[src/rtl/wb_pkg.sv]
// Shared definitions for the writeback unit: data width default, register
// address width and the queued result record {rd, data}.
package wb_pkg;

  localparam int DATA_W_DEF = 32;
  localparam int RD_W       = 5;

  typedef struct packed {
    logic [RD_W-1:0]       rd;
    logic [DATA_W_DEF-1:0] data;
  } wb_entry_t;

endpackage

[src/rtl/wb_fifo.sv]
// Write-request queue for the writeback unit.
// Ports: clock/reset (async, active-high), push/push_data enqueue at the tail,
// pop dequeues the head, head shows the current head entry, full/empty/count
// report occupancy. Push while full and pop while empty are ignored.
module wb_fifo #(
  parameter int DEPTH = 4,
  parameter int W     = 37
) (
  input  logic                     clock,
  input  logic                     reset,
  input  logic                     push,
  input  logic [W-1:0]             push_data,
  input  logic                     pop,
  output logic [W-1:0]             head,
  output logic                     full,
  output logic                     empty,
  output logic [$clog2(DEPTH):0]   count
);

  localparam int PW = $clog2(DEPTH);

  logic [W-1:0]  mem [DEPTH];
  logic [PW-1:0] wr_ptr;
  logic [PW-1:0] rd_ptr;
  logic          do_push;
  logic          do_pop;

  assign do_push = push && !full;
  assign do_pop  = pop && !empty;

  // Pointers are exactly log2(DEPTH) bits, so they wrap modulo DEPTH.
  always_ff @(posedge clock or posedge reset) begin
    if (reset) begin
      wr_ptr <= '0;
      rd_ptr <= '0;
      count  <= '0;
    end else begin
      if (do_push) wr_ptr <= wr_ptr + 1'b1;
      if (do_pop)  rd_ptr <= rd_ptr + 1'b1;
      case ({do_push, do_pop})
        2'b10:   count <= count + 1'b1;
        2'b01:   count <= count - 1'b1;
        default: ;
      endcase
    end
  end

  always_ff @(posedge clock) begin
    if (do_push) mem[wr_ptr] <= push_data;
  end

  assign head  = mem[rd_ptr];
  assign full  = (count == (PW+1)'(DEPTH));
  assign empty = (count == '0);

endmodule

[src/rtl/writeback_unit.sv]
// Writeback unit: arbitrates ALU and load results into a write queue, drains
// one entry per cycle into a registered register-file write port, and keeps a
// busy scoreboard of destinations reserved at issue and not yet written.
// Ports: clock, reset (async, active-high); aluValid/aluRd/aluData/aluReady and
// memValid/memRd/memData/memReady result handshakes; issueValid/issueRd
// reservations; rWrite/rsWrite/dataWrite register-file write; busyMask;
// pendingCount queue occupancy.
module writeback_unit
  import wb_pkg::*;
#(
  parameter int DEPTH  = 4,
  parameter int DATA_W = DATA_W_DEF
) (
  input  logic                     clock,
  input  logic                     reset,
  input  logic                     aluValid,
  input  logic [RD_W-1:0]          aluRd,
  input  logic [DATA_W-1:0]        aluData,
  output logic                     aluReady,
  input  logic                     memValid,
  input  logic [RD_W-1:0]          memRd,
  input  logic [DATA_W-1:0]        memData,
  output logic                     memReady,
  input  logic                     issueValid,
  input  logic [RD_W-1:0]          issueRd,
  output logic                     rWrite,
  output logic [RD_W-1:0]          rsWrite,
  output logic [DATA_W-1:0]        dataWrite,
  output logic [31:0]              busyMask,
  output logic [$clog2(DEPTH):0]   pendingCount
);

  localparam int EW = RD_W + DATA_W;

  logic              full;
  logic              empty;
  logic              can_take;
  logic              prefer_mem;
  logic              mem_fire;
  logic              alu_fire;
  logic              push;
  logic              pop;
  logic [RD_W-1:0]   acc_rd;
  logic [DATA_W-1:0] acc_data;
  logic [EW-1:0]     head;
  logic [RD_W-1:0]   head_rd;
  logic [DATA_W-1:0] head_data;
  logic [31:0]       busy_next;

  // prefer_mem names the winner of the next contended cycle.
  assign can_take = !reset && !full;
  assign memReady = can_take && (!aluValid || prefer_mem);
  assign aluReady = can_take && (!memValid || !prefer_mem);
  assign mem_fire = memValid && memReady;
  assign alu_fire = aluValid && aluReady;

  assign acc_rd   = mem_fire ? memRd   : aluRd;
  assign acc_data = mem_fire ? memData : aluData;
  // Results aimed at x0 complete the handshake but are dropped here.
  assign push     = (mem_fire || alu_fire) && (acc_rd != '0);
  assign pop      = !empty;

  assign head_rd   = head[EW-1 -: RD_W];
  assign head_data = head[DATA_W-1:0];

  wb_fifo #(.DEPTH(DEPTH), .W(EW)) u_fifo (
    .clock     (clock),
    .reset     (reset),
    .push      (push),
    .push_data ({acc_rd, acc_data}),
    .pop       (pop),
    .head      (head),
    .full      (full),
    .empty     (empty),
    .count     (pendingCount)
  );

  // Set is applied after clear so a same-edge re-issue keeps the bit.
  always_comb begin
    busy_next = busyMask;
    if (pop) busy_next[head_rd] = 1'b0;
    if (issueValid && (issueRd != '0)) busy_next[issueRd] = 1'b1;
    busy_next[0] = 1'b0;
  end

  always_ff @(posedge clock or posedge reset) begin
    if (reset) begin
      rWrite     <= 1'b0;
      rsWrite    <= '0;
      dataWrite  <= '0;
      busyMask   <= '0;
      prefer_mem <= 1'b1;
    end else begin
      if (memValid && aluValid && can_take) prefer_mem <= !prefer_mem;
      rWrite   <= pop;
      if (pop) begin
        rsWrite   <= head_rd;
        dataWrite <= head_data;
      end
      busyMask <= busy_next;
    end
  end

endmodule

[config.mk]
export PLATFORM = ihp-sg13g2
export DESIGN_NAME = writeback_unit
export DESIGN_NICKNAME = d
export VERILOG_FILES = /design/src/rtl/wb_pkg.sv /design/src/rtl/wb_fifo.sv /design/src/rtl/writeback_unit.sv
export SDC_FILE = /design/constraint.sdc
export NUM_CORES = 1
export LEC_CHECK = 0
export ABC_CLOCK_PERIOD_IN_PS = 4250
export BUFFER_PORTS_ARGS = -buffer_cell sg13g2_buf_2
export CORE_AREA = 17 17 214 295
export CTS_CLUSTER_SIZE = 6
export DETAILED_ROUTE_END_ITERATION = 8
export DIE_AREA = 0 0 231 312
export MAX_ROUTING_LAYER = Metal4
export PLACE_DENSITY_LB_ADDON = 0.15
export RECOVER_POWER = 50
export SYNTH_ARGS = -nofsm -noshare
export SYNTH_HDL_FRONTEND = slang
export SYNTH_HIERARCHICAL = 1
export SYNTH_SLANG_ARGS = --single-unit
[constraint.sdc]
create_clock -name clock -period 4.25 [get_ports clock]
set_input_delay 0.2125 -clock clock [delete_from_list [all_inputs] [get_ports clock]]
set_output_delay 0.2125 -clock clock [all_outputs]
set_load 0.02 [all_outputs]
After elaboration in Yosys (flattened, before gate mapping). Memory sizes are Yosys's and may differ from the RTL's. Cells that the tools add are included. Widths: inputs -> output; s select.

Add/sub/neg operators: 4. Bitwise gates (word level): 3. Reductions and logical operators: 25. Muxes and demuxes: 11. Equality and inequality tests: 3. $lt $le $gt $ge: 4.

Operators with widths (number): $mux 32 (3); $and 32x32->32 (1); $not 32->32 (1); $or 32x32->32 (1); $logic_and 1x1->1 (12); $lt 5x6->1 const B (2); $demux 1 s5 (2); $ge 5x1->1 const B (2); $reduce_bool 5->1 (2); $logic_not 1->1 (6); $pmux 3 s2 (1); $mux 5 (1); $add 2x1->2 const B (2); $mux 1 (4); $add 3x1->3 const B (1); $eq 3x3->1 const B (1); $logic_not 3->1 (1); $logic_or 1x1->1 (3); $sub 3x1->3 const B (1); $eq 2x1->1 const B (1); $eq 2x2->1 const B (1); $reduce_bool 2->1 (1).

Memories kept: 1. Bits in registers: 77. RAM bits: 148. Output and inout port bits: 75. Bits of input ports: 84. Logic and storage cells: 59.

Memory list: u_fifo.mem (words 4, width 37, rd ports 1, clocked after Yosys merged registers in 0, wr ports 1, RTL line wb_fifo.sv:22) `logic [W-1:0] mem [DEPTH];`.

Logic depth before layout (Yosys ltp). Gate-level depths: netlist of the first run.

Word-level depth: 11. Gate-level depth with buffers: 14. Depth with buffers taken out: 10.

By module. Netlist of the first run, hierarchy kept.

Modules (own cells, without submodules): wb_fifo (cells an instance 408, area an instance 12798.8 µm², times used 1, seq. area each 7593.3 µm²); writeback_unit (cells an instance 266, area an instance 5867.8 µm², times used 1, seq. area each 3429.2 µm²).

Worst setup path after synthesis of the first run. No wires, ideal clock.

Kind: reg-to-reg. Start point: register u_fifo.count[0]. End point: memory u_fifo.mem[1][10]. Stages on the path, launching flop included: 15. Buffers on the path: 6. Arrival: 1.729 ns. Library setup time: 0.122 ns. Setup slack: 2.399 ns. Cells stage by stage: dfrbpq_1 -> buf_16 -> nand2b_2 -> nor2_2 -> nor2_2 -> nand3_1 -> buf_4 -> buf_4 -> o21ai_1 -> buf_2 -> nand2_1 -> nor3_2 -> buf_4 -> buf_4 -> mux2_1.

Cells in the longest elaborated chain, start to end: 11.

Ends and longest elaborated chain: start: declaration (RTL line wb_fifo.sv:17) `output logic [$clog2(DEPTH):0] count`; start signal: assignment (RTL line wb_fifo.sv:41) `2'b10: count <= count + 1'b1;`; start signal: assignment (RTL line wb_fifo.sv:42) `2'b01: count <= count - 1'b1;`; $eq 3x3->1 (*) (RTL line wb_fifo.sv:53) `assign full = (count == (PW+1)'(DEPTH));`; via full (RTL line writeback_unit.sv:35) `logic full;`; $logic_not 1->1 (*) (RTL line writeback_unit.sv:51) `assign can_take = !reset && !full;`; $logic_and 1x1->1 (*) (RTL line writeback_unit.sv:51); $logic_and 1x1->1 (RTL line writeback_unit.sv:52) `assign memReady = can_take && (!aluValid || prefer_mem);`; $logic_and 1x1->1 (RTL line writeback_unit.sv:54) `assign mem_fire = memValid && memReady;`; $mux 5 (RTL line writeback_unit.sv:57) `assign acc_rd = mem_fire ? memRd : aluRd;`; $reduce_bool 5->1 (RTL line writeback_unit.sv:60) `assign push = (mem_fire || alu_fire) && (acc_rd != '0);`; $logic_and 1x1->1 (*) (RTL line writeback_unit.sv:60); via push (RTL line writeback_unit.sv:41) `logic push;`; $logic_and 1x1->1 (*) (RTL line wb_fifo.sv:28) `assign do_push = push && !full;`; $mux 1 (*) (RTL line wb_fifo.sv:49) `if (do_push) mem[wr_ptr] <= push_data;`; $mux 1 (implied by the code) (*) (RTL line wb_fifo.sv:49); end: declaration (RTL line wb_fifo.sv:22).

Mark *: on every way through the listed nets, which the timed path passes. The rest lies on a longest branch.

Worst setup path after layout of the first run.
Start point: register u_fifo.count[2]. End point: memory u_fifo.mem[0][2].

The elaborated chain is that of the path after synthesis.

==> results of run 1 <==
-- metrics by stage --
step                utilization (%)  cell area [µm²]  setup slack, ps  cells
finish                         41.9            22700             1530   1042
global route                   41.9            22700             1270   1042
CTS                            42.1            22800             1540   1042
detailed placement             38.3            20800             1570    992
global placement               38.3            20800             1680    992
floorplan                         -            19700             2400    821
-- kinds of logic after synthesis --
group                  Yosys count
other                            2
flip-flops                     225
AND/OR/NAND/NOR                 67
multiplexers                   259
AO/OA/AOI/OAI                   72
buffers and inverters           44
XOR/XNOR                         5
-- Yosys cell counts, types with 3 or more instances --
cell | count | share of area (%)
sg13g2_buf_1 | 11 | 0.43
sg13g2_xnor2_1 | 5 | 0.39
sg13g2_mux4_1 | 37 | 7.6
sg13g2_nor2_1 | 5 | 0.19
sg13g2_buf_2 | 6 | 0.29
sg13g2_nor3_2 | 3 | 0.26
sg13g2_mux2_2 | 14 | 1.5
sg13g2_buf_16 | 7 | 1.7
sg13g2_mux2_1 | 208 | 20
sg13g2_inv_1 | 4 | 0.12
sg13g2_nor3_1 | 3 | 0.15
sg13g2_buf_8 | 10 | 1.3
sg13g2_dfrbpq_1 | 225 | 59
sg13g2_a21oi_1 | 3 | 0.15
sg13g2_nor2b_1 | 10 | 0.49
sg13g2_nand3_1 | 9 | 0.44
sg13g2_nand2b_1 | 12 | 0.58
sg13g2_nand2_1 | 12 | 0.47
sg13g2_o21ai_1 | 66 | 3.2
sg13g2_buf_4 | 6 | 0.47
-- critical path, cell delays in order, from the launching register on --
cell             delay, ps
sg13g2_dfrbpq_1        240
sg13g2_nand2b_2         60
sg13g2_nor2_1           90
sg13g2_nor2_1          160
sg13g2_nand3_1         360
sg13g2_o21ai_1         380
sg13g2_o21ai_1         230
sg13g2_nor3_2          320
sg13g2_buf_1           270
sg13g2_buf_1           270
sg13g2_mux2_1          210
-- registers in the layout (all words and copies together) (netlist names) --
signal and flops:
busyMask 31, u_fifo/count 3, dataWrite 32, u_fifo/mem 148
prefer_mem 1, rsWrite 5, rWrite 1, u_fifo/rd_ptr 2
u_fifo/wr_ptr 2
-- per-layer routing --
metal	GRT usage, %	up-vias	share of wire, %
Metal1	-	3301	-
Metal3	9.74	39	42
Metal2	16.5	2732	57
Metal5	-	-	0
Metal4	0	0	1.1
-- cell type report --
| type | count | area (µm²) |
|---|---|---|
| fill | 3188 | 31500 |
| sequential | 225 | 11000 |
| multi-input combinational | 403 | 6830 |
| clock buffer | 50 | 2050 |
| timing repair buffer | 211 | 1680 |
| tie | 149 | 1080 |
| inverter | 4 | 21.8 |
-- power groups by stage --
stage | sequential [µW] | combinational [µW] | clock, µW
3_3_place_gp | 4760 | 2620 | 0
6_report | 4710 | 2520 | 2210
2_1_floorplan | 4790 | 1880 | 0
3_5_place_dp | 4760 | 2630 | 0
5_1_grt | 4810 | 2760 | 2330
4_1_cts | 4740 | 2650 | 2240
-- how the worst min path moves through the flow --
stage	to	cells after the start
4_1_cts	prefer_mem$_DFFE_PP1P_	3
3_3_place_gp	busyMask[22]$_DFF_PP0_	2
2_1_floorplan	prefer_mem$_DFFE_PP1P_	1
3_5_place_dp	busyMask[7]$_DFF_PP0_	2
6_report	prefer_mem$_DFFE_PP1P_	3
5_1_grt	prefer_mem$_DFFE_PP1P_	3
==> results_tabular.tex, run 1 <==
\begin{tabular}{lr}
\hline
Metric & Value \\
\hline
\multicolumn{2}{l}{\textbf{Outcome}} \\
\quad Run status & finished, final reports clean \\
\multicolumn{2}{l}{\textbf{Yosys}} \\
\quad Dominant combinational cell family by area after synthesis & multiplexers \\
\quad Most used flip-flop cell after synthesis & sg13g2\_dfrbpq\_1 \\
\quad Post-synthesis instance area & 0.0187 mm² \\
\quad Synthesized-area fraction occupied by ao, oa, aoi and oai cells & 3.57\% \\
\quad Post-synthesis mux area share & 29.3\% \\
\quad Post-synthesis xor/xnor area fraction & 0.389\% \\
\quad Post-Syn Instances & between 600 and 700 \\
\quad Number of distinct library cells after synthesis & 33 \\
\quad Mean Syn Cell Area & 27.7 µm² \\
\quad Fraction of the yosys area taken by sequential cells & approximately 59\% \\
\quad Basic-gate share of the synthesized area counting and, or, nand and nor cells & approximately 3.4\% \\
\quad Seq cells post-synth & approximately 230 \\
\quad Count of synthesis-stage warnings from yosys & 4 \\
\multicolumn{2}{l}{\textbf{Worst hold path}} \\
\quad Min-delay src & aluValid \\
\quad Hold crit path type & input pin to flip-flop \\
\multicolumn{2}{l}{\textbf{Floorplan}} \\
\quad Width of the chip & 231 µm \\
\quad Standard cell core area & 0.0542 mm² \\
\quad Number of tap cells inserted & 0 \\
\quad Number of standard-cell rows in the floorplan & 73 \\
\quad Initial standard-cell utilization of the core & 34.5\% \\
\quad Die extent in y & 312 µm \\
\quad Top-Level Pins & 159 \\
\quad Die ar. & slightly above 0.07 mm² \\
\multicolumn{2}{l}{\textbf{Power}} \\
\quad Power, Total & 9450 µW \\
\quad Switching share of power & 23.0\% \\
\quad Cell Pwr Density & around 420 mW/mm² \\
\quad Static power due to leakage & 2.12 µW \\
\quad Fraction of power consumed by the clock network & 23.4\% \\
\quad Internal power consumption & roughly 7300 µW \\
\quad Total net switching power & 2170 µW \\
\quad Worst IR drop on VDD & 4.67 mV \\
\quad Logic gate share of total power & 26.7\% \\
\quad Proportion of power drawn by flip-flops and latches & 49.9\% \\
\multicolumn{2}{l}{\textbf{STA}} \\
\quad Final Skew & about 6.6 ps \\
\quad Total count of max-transition violations in the final report & 0 \\
\quad Post-route fraction of the period consumed by the critical path & 64.0\% \\
\quad RSZ-0062 raised after global routing & false \\
\quad Pins over their fanout limit & 0 \\
\quad Tightest hold margin & 123 ps \\
\quad Endpoints failing hold & 0 \\
\quad Tightest Pin Transition & 766 ps \\
\quad Peak Freq & 368 MHz \\
\quad Clock period minus final worst setup slack & 2720 ps \\
\quad Max-Slew Margin vs Limit & 69.5\% \\
\quad Setup Viol. Count Final & 0 \\
\quad Final total negative setup slack & 0 ps \\
\multicolumn{2}{l}{\textbf{Setup path}} \\
\quad Maximum fanout along the worst path & 8 \\
\quad Endpoint of the lowest-slack register-to-register path & u\_fifo/mem[0][2]\$\_DFFE\_PP\_ \\
\quad Slack of the worst reg-to-reg path & 1530 ps \\
\quad Crit path arrival time & 2900 ps \\
\quad CP Capture Point & u\_fifo/mem[0][2]\$\_DFFE\_PP\_ \\
\quad Type of the setup path with the least slack & flip-flop to flip-flop \\
\quad Data required time at the worst endpoint & between 4000 and 5000 ps \\
\quad FF-to-FF Start & u\_fifo/count[2]\$\_DFFE\_PP0P\_ \\
\quad Startpoint type of the worst setup path & flip-flop \\
\quad Crit end category & flip-flop \\
\quad CP Launch Point & u\_fifo/count[2]\$\_DFFE\_PP0P\_ \\
\quad Cells on worst reg2reg path & 10 \\
\multicolumn{2}{l}{\textbf{Clock network}} \\
\quad Clock input transition at the sequential cells of the worst setup and hold paths & 20 ps \\
\quad Number of buffers inserted during clock tree synthesis & 47 \\
\quad Clock Tree Root & sg13g2\_buf\_8 \\
\quad Hold-fix buffers, CTS & 0 \\
\quad Clock tree from TritonCTS & built \\
\quad Maximum level of the CTS H-tree & 3 \\
\quad CTS resizes & 0 \\
\quad Maximum number of buffers from clock root to sink & 3 \\
\quad Setup repair bufs after CTS & 0 \\
\quad Insertion delay to the later sink of the worst-skew pair & $\sim$300 ps \\
\quad Num Clock Sinks & 225 \\
\multicolumn{2}{l}{\textbf{GRT}} \\
\quad Number of global-route vias before repair & 6727 \\
\quad Total global routing track utilization & under 10\% \\
\quad Number of antenna violations at the first check in global routing & 0 \\
\quad Maximum number of pins on one net before global-route repair & 9 \\
\quad Global-route wire length before repair & 51900 µm \\
\quad Remaining global-route overflow & 0 \\
\multicolumn{2}{l}{\textbf{Detailed routing}} \\
\quad Number of remaining DRC errors & 0 \\
\quad Wire per inst & 33.8 µm \\
\quad Detailed-routed wire length on Metal3 & 14900 µm \\
\quad Iter 0 DRT Violations & 243 \\
\quad Total iterations of the first detailed-routing run & 4 \\
\quad Vias per Instance & 5.83 \\
\quad Antenna-violating nets left & 0 \\
\quad Metal2 Wirelength & around 20000 µm \\
\quad Metal4 layer wire length in the routed design & 383 µm \\
\quad Vias & 6072 \\
\quad Routed WL & 35300 µm \\
\multicolumn{2}{l}{\textbf{Layout}} \\
\quad Area growth from synthesis to layout & 21.5\% \\
\quad Most common cell after layout, fill and taps aside & sg13g2\_dfrbpq\_1 \\
\quad Layout Nets & 1125 \\
\quad Ratio of cells with drive above 1 in the final layout & 14.6\% \\
\quad Highest-count cells in the layout ignoring fill and taps & 225 x sg13g2\_dfrbpq\_1, 208 x sg13g2\_mux2\_1, 148 x sg13g2\_tiehi, 128 x sg13g2\_buf\_1, 83 x sg13g2\_buf\_2 \\
\quad Antenna Cells & 0 \\
\multicolumn{2}{l}{\textbf{Placed design}} \\
\quad Detailed placement HPWL & around 27000 µm \\
\quad Number of buffer cells added on primary ports & 157 \\
\quad Final estimated routing congestion in global placement & 0.646 \\
\multicolumn{2}{l}{\textbf{Job}} \\
\quad Total of max-cap violations & 0 \\
\hline
\end{tabular}
(Power assumes the default switching activity.)
==> run 2: changes to the inputs <==
ABC_CLOCK_PERIOD_IN_PS = 2400   (was 4250)
clock period = 2.4 ns   (was 4.25 ns; I/O delays follow)
==> results_tabular.tex, run 2 (same netlist as run 1, synthesis figures left out) <==
\begin{tabular}{lr}
\hline
Metric & Value \\
\hline
\multicolumn{2}{l}{\textbf{Setup path}} \\
\quad Slack of the worst reg-to-reg path & 360 ps (-1170 ps) \\
\quad CP Launch Point & u\_fifo/count[0]\$\_DFFE\_PP0P\_ \\
\quad Data required time at the worst endpoint & 2580 ps (-1850 ps) \\
\quad Startpoint type of the worst setup path & flip-flop \\
\quad FF-to-FF Start & u\_fifo/count[0]\$\_DFFE\_PP0P\_ \\
\quad Crit end category & flip-flop \\
\quad Type of the setup path with the least slack & flip-flop to flip-flop \\
\quad Crit path arrival time & 2220 ps (-680 ps) \\
\quad Maximum fanout along the worst path & 8 (unchanged) \\
\quad Cells on worst reg2reg path & 10 (unchanged) \\
\quad Endpoint of the lowest-slack register-to-register path & u\_fifo/mem[0][6]\$\_DFFE\_PP\_ \\
\multicolumn{2}{l}{\textbf{GRT}} \\
\quad Total global routing track utilization & 9.16\% (+0.33 points) \\
\quad Number of antenna violations at the first check in global routing & 0 (unchanged) \\
\quad Remaining global-route overflow & 0 (unchanged) \\
\quad Global-route wire length before repair & 53800 µm (+3.6\%) \\
\quad Maximum number of pins on one net before global-route repair & 9 (unchanged) \\
\quad Number of global-route vias before repair & 7026 (+4.4\%) \\
\multicolumn{2}{l}{\textbf{Layout}} \\
\quad Most common cell after layout, fill and taps aside & sg13g2\_dfrbpq\_1 \\
\quad Register area & 0.0110 mm² (unchanged) \\
\quad Fill cell instance count of the final layout & 3177 (-0.35\%) \\
\quad Largest Register & u\_fifo/mem \\
\quad Ratio of cells with drive above 1 in the final layout & 15.2\% (+0.56 points) \\
\quad Antenna Cells & 0 (unchanged) \\
\quad Area growth from synthesis to layout & 22.3\% \\
\quad Footprint of the multi-input gates & 0.00683 mm² (about the same) \\
\quad Registers with the most flip-flops & u\_fifo/mem (148), dataWrite (32), busyMask (31) \\
\quad Number of flip-flops under the largest register name & 148 (unchanged) \\
\quad Fraction of the core area covered by cells at the end of the flow & 42.1\% (+0.27 points) \\
\quad Highest-count cells in the layout ignoring fill and taps & 225 x sg13g2\_dfrbpq\_1, 208 x sg13g2\_mux2\_1, 148 x sg13g2\_tiehi, 135 x sg13g2\_buf\_1, 86 x sg13g2\_buf\_2 \\
\quad Layout Nets & 1139 (+1.2\%) \\
\multicolumn{2}{l}{\textbf{Clock network}} \\
\quad Clock input transition at the sequential cells of the worst setup and hold paths & 20 ps (about the same) \\
\quad Num Clock Sinks & 225 (unchanged) \\
\quad Hold-fix buffers, CTS & 0 (unchanged) \\
\quad Insertion delay to the later sink of the worst-skew pair & 310 ps (about the same) \\
\quad CTS resizes & 0 (unchanged) \\
\quad Clock tree from TritonCTS & built \\
\quad Maximum level of the CTS H-tree & 3 (unchanged) \\
\quad Maximum number of buffers from clock root to sink & 3 (unchanged) \\
\quad Setup repair bufs after CTS & 0 (unchanged) \\
\quad Clock Tree Root & sg13g2\_buf\_8 \\
\quad Number of buffers inserted during clock tree synthesis & 47 (unchanged) \\
\multicolumn{2}{l}{\textbf{Power}} \\
\quad Fraction of power consumed by the clock network & 23.5\% (about the same) \\
\quad Static power due to leakage & 2.12 µW (-0.20\%) \\
\quad Logic gate share of total power & 26.5\% (-0.2 points) \\
\quad Worst IR drop on VDD & 7.22 mV (+55\%) \\
\quad Internal power consumption & 12900 µW (+77\%) \\
\quad Cell Pwr Density & 734 mW/mm² (+76\%) \\
\quad Proportion of power drawn by flip-flops and latches & 50.0\% (about the same) \\
\quad Total net switching power & 3840 µW (+77\%) \\
\quad Power, Total & 16800 µW (+77\%) \\
\quad Switching share of power & 22.9\% (-0.051 points) \\
\multicolumn{2}{l}{\textbf{STA}} \\
\quad Clock period minus final worst setup slack & 2040 ps (-680 ps) \\
\quad RSZ-0062 raised after global routing & false \\
\quad Setup Viol. Count Final & 0 (unchanged) \\
\quad Tightest Pin Transition & 456 ps (-310 ps) \\
\quad Total count of max-transition violations in the final report & 0 (unchanged) \\
\quad Peak Freq & 490 MHz (+33\%) \\
\quad Post-route fraction of the period consumed by the critical path & 85.0\% (+21 points) \\
\quad Final total negative setup slack & 0 ps (unchanged) \\
\quad Endpoints failing hold & 0 (unchanged) \\
\quad Pins over their fanout limit & 0 (unchanged) \\
\quad Least setup slack across all paths after layout & 361 ps (-1170 ps) \\
\quad Max-Slew Margin vs Limit & 81.8\% (+12 points) \\
\quad Final Skew & 10.0 ps (+3.45 ps) \\
\quad Tightest hold margin & 50.4 ps (-72.9 ps) \\
\multicolumn{2}{l}{\textbf{Worst hold path}} \\
\quad Hold crit path type & input pin to flip-flop \\
\quad End of the worst hold path & prefer\_mem\$\_DFFE\_PP1P\_ \\
\quad Min-delay src & aluValid \\
\quad Number of cells on the worst hold path & 3 (unchanged) \\
\multicolumn{2}{l}{\textbf{Placed design}} \\
\quad Final estimated routing congestion in global placement & 0.638 (-1.2\%) \\
\quad Number of buffer cells added on primary ports & 157 (unchanged) \\
\quad Detailed placement HPWL & 27300 µm (+0.70\%) \\
\quad Placement-stage worst setup slack & 339 ps (-1230 ps) \\
\multicolumn{2}{l}{\textbf{Job}} \\
\quad Total of max-cap violations & 0 (unchanged) \\
\multicolumn{2}{l}{\textbf{Floorplan}} \\
\quad Number of standard-cell rows in the floorplan & 73 (unchanged) \\
\quad Initial standard-cell utilization of the core & 34.5\% (unchanged) \\
\quad Top-Level Pins & 159 (unchanged) \\
\quad Die ar. & 0.0721 mm² (unchanged) \\
\quad Width of the chip & 231 µm (unchanged) \\
\quad Number of tap cells inserted & 0 (unchanged) \\
\quad Die extent in y & 312 µm (unchanged) \\
\quad Standard cell core area & 0.0542 mm² (unchanged) \\
\multicolumn{2}{l}{\textbf{Detailed routing}} \\
\quad Vias per Instance & 5.82 (-0.11\%) \\
\quad Total iterations of the first detailed-routing run & 4 (unchanged) \\
\quad Iter 0 DRT Violations & 251 (+3.3\%) \\
\quad Wire per inst & 33.9 µm (+0.14\%) \\
\quad Antenna-violating nets left & 0 (unchanged) \\
\quad Vias & 6147 (+1.2\%) \\
\quad Number of remaining DRC errors & 0 (unchanged) \\
\quad Routed WL & 35800 µm (+1.5\%) \\
\multicolumn{2}{l}{\textbf{Outcome}} \\
\quad Run status & finished, final reports clean \\
\hline
\end{tabular}
-- run 2: cell count changes in the layout (fill, tap and decap cells not counted), sizes merged --
cell and delta:
buf +14
-- run 2: worst max-delay path, stage by stage (launching register included) --
cell	delay, ps
sg13g2_dfrbpq_1	210
sg13g2_nand2b_2	110
sg13g2_nor2_1	90
sg13g2_nor2_2	110
sg13g2_nand3_1	130
sg13g2_o21ai_1	290
sg13g2_o21ai_1	220
sg13g2_nor3_2	120
sg13g2_buf_2	180
sg13g2_buf_1	250
sg13g2_mux2_1	210
-- run 2: cell type report --
| type | count | area share, % |
|---|---|---|
| Tie cell | 149 | 4.74 |
| Inverter | 4 | 0.0954 |
| Clock buffer | 50 | 8.98 |
| Timing Repair Buffer | 225 | 8.00 |
| Sequential cell | 225 | 48.3 |
| Multi-Input combinational cell | 403 | 29.9 |
-- run 2: worst max path at each step --
stage                     cells after the start                          end
final                                        10   u_fifo/mem[0][6]$_DFFE_PP_
after global routing                         10   u_fifo/mem[0][5]$_DFFE_PP_
after CTS                                    10   u_fifo/mem[0][5]$_DFFE_PP_
after detailed placement                     10   u_fifo/mem[0][0]$_DFFE_PP_
after global placement                       10  u_fifo/mem[0][17]$_DFFE_PP_
after floorplan                              14  u_fifo/mem[1][10]$_DFFE_PP_
-- run 2: per-layer routing --
| layer | GRT usage [%] | up-vias | routed length [µm] | part of all wire (%) |
|---|---|---|---|---|
| Metal1 | - | 3320 | - | - |
| Metal2 | 16.6 | 2786 | 19700 | 55 |
| Metal3 | 10.5 | 41 | 15700 | 44 |
| Metal4 | 0 | 0 | 446 | 1.2 |
| Metal5 | - | - | 0 | 0 |
-- run 2: power by group through the flow --
stage	logic [µW]	clock network, µW	registers (µW)
global route	4890	4150	8570
global placement	4620	0	8460
detailed placement	4640	0	8460
finish	4440	3940	8370
floorplan	3340	0	8470
CTS	4660	4010	8430
-- run 2: stage by stage --
stage / std cells / area, µm²
after floorplan: 821 / 19700
after global placement: 1006 / 20900
after detailed placement: 1006 / 20900
after CTS: 1056 / 23000
after global routing: 1056 / 22800
final: 1056 / 22800
==> run 3: changes to the inputs <==
ABC_CLOCK_PERIOD_IN_PS = 1730   (was 2400)
clock period = 1.73 ns   (was 2.4 ns; I/O delays follow)
==> results_tabular.tex, run 3 (same netlist as run 1, synthesis figures left out) <==
\begin{tabular}{lr}
\hline
Metric & Value \\
\hline
\multicolumn{2}{l}{\textbf{Outcome}} \\
\quad Run status & finished, final reports clean \\
\multicolumn{2}{l}{\textbf{Setup path}} \\
\quad Buffering stage count on the worst path with inverters included & 3 (+1) \\
\quad FF-to-FF Start & u\_fifo/count[0]\$\_DFFE\_PP0P\_ \\
\quad Slack of the worst reg-to-reg path & 120 ps (-240 ps) \\
\quad CP max stage cell & sg13g2\_dfrbpq\_2 \\
\quad Crit end category & flip-flop \\
\quad Data required time at the worst endpoint & 1920 ps (-660 ps) \\
\quad Family with the most delay on the worst path & simple AND/OR/NAND/NOR gates \\
\quad Crit path arrival time & 1790 ps (-430 ps) \\
\quad Endpoint of the lowest-slack register-to-register path & u\_fifo/mem[2][36]\$\_DFFE\_PP\_ \\
\quad Cells on worst reg2reg path & 11 (+1) \\
\quad Startpoint type of the worst setup path & flip-flop \\
\quad Longest individual stage delay on the worst path & 200 ps (-90 ps) \\
\quad Type of the setup path with the least slack & flip-flop to flip-flop \\
\quad Cell-by-cell trace of the critical path & nand2b\_2 > nor2\_2 > nor2\_2 > nand3\_1 > o21ai\_1 > o21ai\_1 > buf\_4 > nor3\_2 > buf\_8 > buf\_1 > mux2\_2 \\
\quad Maximum fanout along the worst path & 7 (-1) \\
\multicolumn{2}{l}{\textbf{Detailed routing}} \\
\quad Number of remaining DRC errors & 0 (unchanged) \\
\quad Vias & 6287 (+2.3\%) \\
\quad Total iterations of the first detailed-routing run & 4 (unchanged) \\
\quad Vias per Instance & 5.81 (-0.18\%) \\
\quad Antenna-violating nets left & 0 (unchanged) \\
\quad Routed WL & 36800 µm (+2.9\%) \\
\quad Detailed-routed wire length on Metal3 & 15900 µm (+1.3\%) \\
\quad Wire per inst & 34.0 µm (+0.47\%) \\
\quad Iter 0 DRT Violations & 251 (unchanged) \\
\quad Metal2 Wirelength & 20500 µm (+4.2\%) \\
\quad Metal4 layer wire length in the routed design & 465 µm (+4.3\%) \\
\multicolumn{2}{l}{\textbf{GRT}} \\
\quad Global-route wire length before repair & 54200 µm (+0.76\%) \\
\quad Maximum number of pins on one net before global-route repair & 9 (unchanged) \\
\quad Remaining global-route overflow & 0 (unchanged) \\
\quad Number of antenna violations at the first check in global routing & 0 (unchanged) \\
\quad Number of global-route vias before repair & 6968 (-0.83\%) \\
\quad Total global routing track utilization & 9.31\% (+0.15 points) \\
\multicolumn{2}{l}{\textbf{STA}} \\
\quad Pins over their fanout limit & 0 (unchanged) \\
\quad Peak Freq & 622 MHz (+27\%) \\
\quad Max-Slew Margin vs Limit & 84.5\% (+2.7 points) \\
\quad Endpoints failing hold & 0 (unchanged) \\
\quad Final Skew & 5.20 ps (-4.81 ps) \\
\quad Clock period minus final worst setup slack & 1610 ps (-431 ps) \\
\quad Setup Viol. Count Final & 0 (unchanged) \\
\quad Post-route fraction of the period consumed by the critical path & 93.0\% (+8.0 points) \\
\quad RSZ-0062 raised after global routing & true \\
\quad Tightest Pin Transition & 388 ps (-68.1 ps) \\
\quad Total count of max-transition violations in the final report & 0 (unchanged) \\
\quad Final total negative setup slack & 0 ps (unchanged) \\
\multicolumn{2}{l}{\textbf{Clock network}} \\
\quad Number of buffers inserted during clock tree synthesis & 47 (unchanged) \\
\quad Num Clock Sinks & 225 (unchanged) \\
\quad Maximum level of the CTS H-tree & 3 (unchanged) \\
\quad Maximum number of buffers from clock root to sink & 3 (unchanged) \\
\quad Clock input transition at the sequential cells of the worst setup and hold paths & 20 ps (about the same) \\
\quad Insertion delay to the later sink of the worst-skew pair & 310 ps (about the same) \\
\quad Clock Tree Root & sg13g2\_buf\_8 \\
\quad Clock tree from TritonCTS & built \\
\multicolumn{2}{l}{\textbf{Power}} \\
\quad Power, Total & 23500 µW (+41\%) \\
\quad Cell Pwr Density & 1010 mW/mm² (+38\%) \\
\quad Total net switching power & 5430 µW (+41\%) \\
\quad Logic gate share of total power & 27.4\% (+0.9 points) \\
\quad Switching share of power & 23.1\% (+0.15 points) \\
\quad Internal power consumption & 18100 µW (+40\%) \\
\quad Proportion of power drawn by flip-flops and latches & 49.2\% (-0.8 points) \\
\quad Fraction of power consumed by the clock network & 23.4\% (about the same) \\
\quad Static power due to leakage & 2.10 µW (-1.0\%) \\
\quad Worst IR drop on VDD & 8.68 mV (+20\%) \\
\multicolumn{2}{l}{\textbf{Layout}} \\
\quad Antenna Cells & 0 (unchanged) \\
\quad Layout Nets & 1161 (+1.9\%) \\
\quad Number of flip-flops under the largest register name & 148 (unchanged) \\
\quad Largest Register & u\_fifo/mem \\
\quad Ratio of cells with drive above 1 in the final layout & 17.8\% (+2.7 points) \\
\quad Most common cell after layout, fill and taps aside & sg13g2\_dfrbpq\_1 \\
\quad Area growth from synthesis to layout & 24.8\% \\
\quad Non-filler instance count after layout & 1082 (+2.5\%) \\
\quad Highest-count cells in the layout ignoring fill and taps & 224 x sg13g2\_dfrbpq\_1, 208 x sg13g2\_mux2\_1, 148 x sg13g2\_tiehi, 130 x sg13g2\_buf\_1, 100 x sg13g2\_buf\_2 \\
\quad Registers with the most flip-flops & u\_fifo/mem (148), dataWrite (32), busyMask (31) \\
\multicolumn{2}{l}{\textbf{Worst hold path}} \\
\quad Number of cells on the worst hold path & 3 (unchanged) \\
\quad Min-delay src & issueRd[2] \\
\quad End of the worst hold path & busyMask[20]\$\_DFF\_PP0\_ \\
\quad Hold crit path type & input pin to flip-flop \\
\multicolumn{2}{l}{\textbf{Placed design}} \\
\quad Number of buffer cells added on primary ports & 157 (unchanged) \\
\quad Detailed placement HPWL & 27900 µm (+2.4\%) \\
\quad Placed cell count & 1017 (+1.1\%) \\
\quad Final estimated routing congestion in global placement & 0.642 (+0.61\%) \\
\multicolumn{2}{l}{\textbf{Floorplan}} \\
\quad Initial standard-cell utilization of the core & 34.5\% (unchanged) \\
\quad Standard cell core area & 0.0542 mm² (unchanged) \\
\quad Width of the chip & 231 µm (unchanged) \\
\quad Die ar. & 0.0721 mm² (unchanged) \\
\quad Number of tap cells inserted & 0 (unchanged) \\
\quad Die extent in y & 312 µm (unchanged) \\
\quad Top-Level Pins & 159 (unchanged) \\
\quad Number of standard-cell rows in the floorplan & 73 (unchanged) \\
\multicolumn{2}{l}{\textbf{Job}} \\
\quad Total of max-cap violations & 0 (unchanged) \\
\hline
\end{tabular}
## run 3: cell types whose count changed in the layout (fill, tap and decap cells not counted), sizes merged
| cell | delta |
|---|---|
| buf | +24 |
| dlygate4sd3 | +2 |
## run 3: cell type report
type | instances | area, µm²
inverter | 4 | 21.8
clock buffer | 54 | 2080
timing repair buffer | 247 | 2250
sequential | 225 | 11000
fill | 3167 | 30900
multi-input combinational | 403 | 6840
tie | 149 | 1080
## run 3: repair_timing
action | in CTS | in global routing
endpoints found under the setup margin | 0 | 121
endpoints found under the hold margin | 1 | 0
gates resized for setup | 0 | 12
setup buffers | 0 | 9
hold buffers | 2 | 0
## run 3: through the flow
stage / setup slack [ps] / util, % / cell area [µm²] / hold WS, ps
final: 122 / 43.0 / 23300 / 53.4
after global routing: -12.1 / 43.0 / 23300 / 24.7
after CTS: 44.0 / 43.1 / 23300 / 15.2
after detailed placement: 62.3 / 39.2 / 21200 / 283
after global placement: 70.3 / 39.2 / 21200 / 281
after floorplan: -19.6 / - / 19800 / 205
## run 3: how the worst max path moves through the flow
stage	startpoint	end	cells past startpoint
final	u_fifo/count[0]$_DFFE_PP0P_	u_fifo/mem[2][36]$_DFFE_PP_	11
after global routing	u_fifo/count[0]$_DFFE_PP0P_	u_fifo/mem[2][36]$_DFFE_PP_	11
after CTS	u_fifo/count[0]$_DFFE_PP0P_	u_fifo/mem[2][19]$_DFFE_PP_	10
after detailed placement	u_fifo/count[0]$_DFFE_PP0P_	u_fifo/mem[2][16]$_DFFE_PP_	10
after global placement	u_fifo/count[0]$_DFFE_PP0P_	u_fifo/mem[2][3]$_DFFE_PP_	8
after floorplan	u_fifo/count[0]$_DFFE_PP0P_	u_fifo/mem[0][10]$_DFFE_PP_	14
## run 3: worst reg2reg max path: stages, from the launching register on
cell and delay, ps:
sg13g2_dfrbpq_2 200, sg13g2_nand2b_2 100, sg13g2_nor2_2 60, sg13g2_nor2_2 90
sg13g2_nand3_1 130, sg13g2_o21ai_1 190, sg13g2_o21ai_1 90, sg13g2_buf_4 100
sg13g2_nor3_2 110, sg13g2_buf_8 130, sg13g2_buf_1 120, sg13g2_mux2_2 190
## run 3: metal layers
layer | up-vias | track usage (%) | part of all wire (%)
Metal5 | - | - | 0
Metal4 | 0 | 0 | 1.3
Metal3 | 64 | 10.5 | 43
Metal2 | 2846 | 17.1 | 56
Metal1 | 3377 | - | -
## run 3: power groups by stage
stage | registers (µW) | clock network, µW | logic, µW
2_1_floorplan | 11800 | 0 | 4640
3_3_place_gp | 11700 | 0 | 6640
3_5_place_dp | 11700 | 0 | 6670
4_1_cts | 11600 | 5580 | 6700
5_1_grt | 11800 | 5790 | 7040
6_report | 11600 | 5510 | 6450
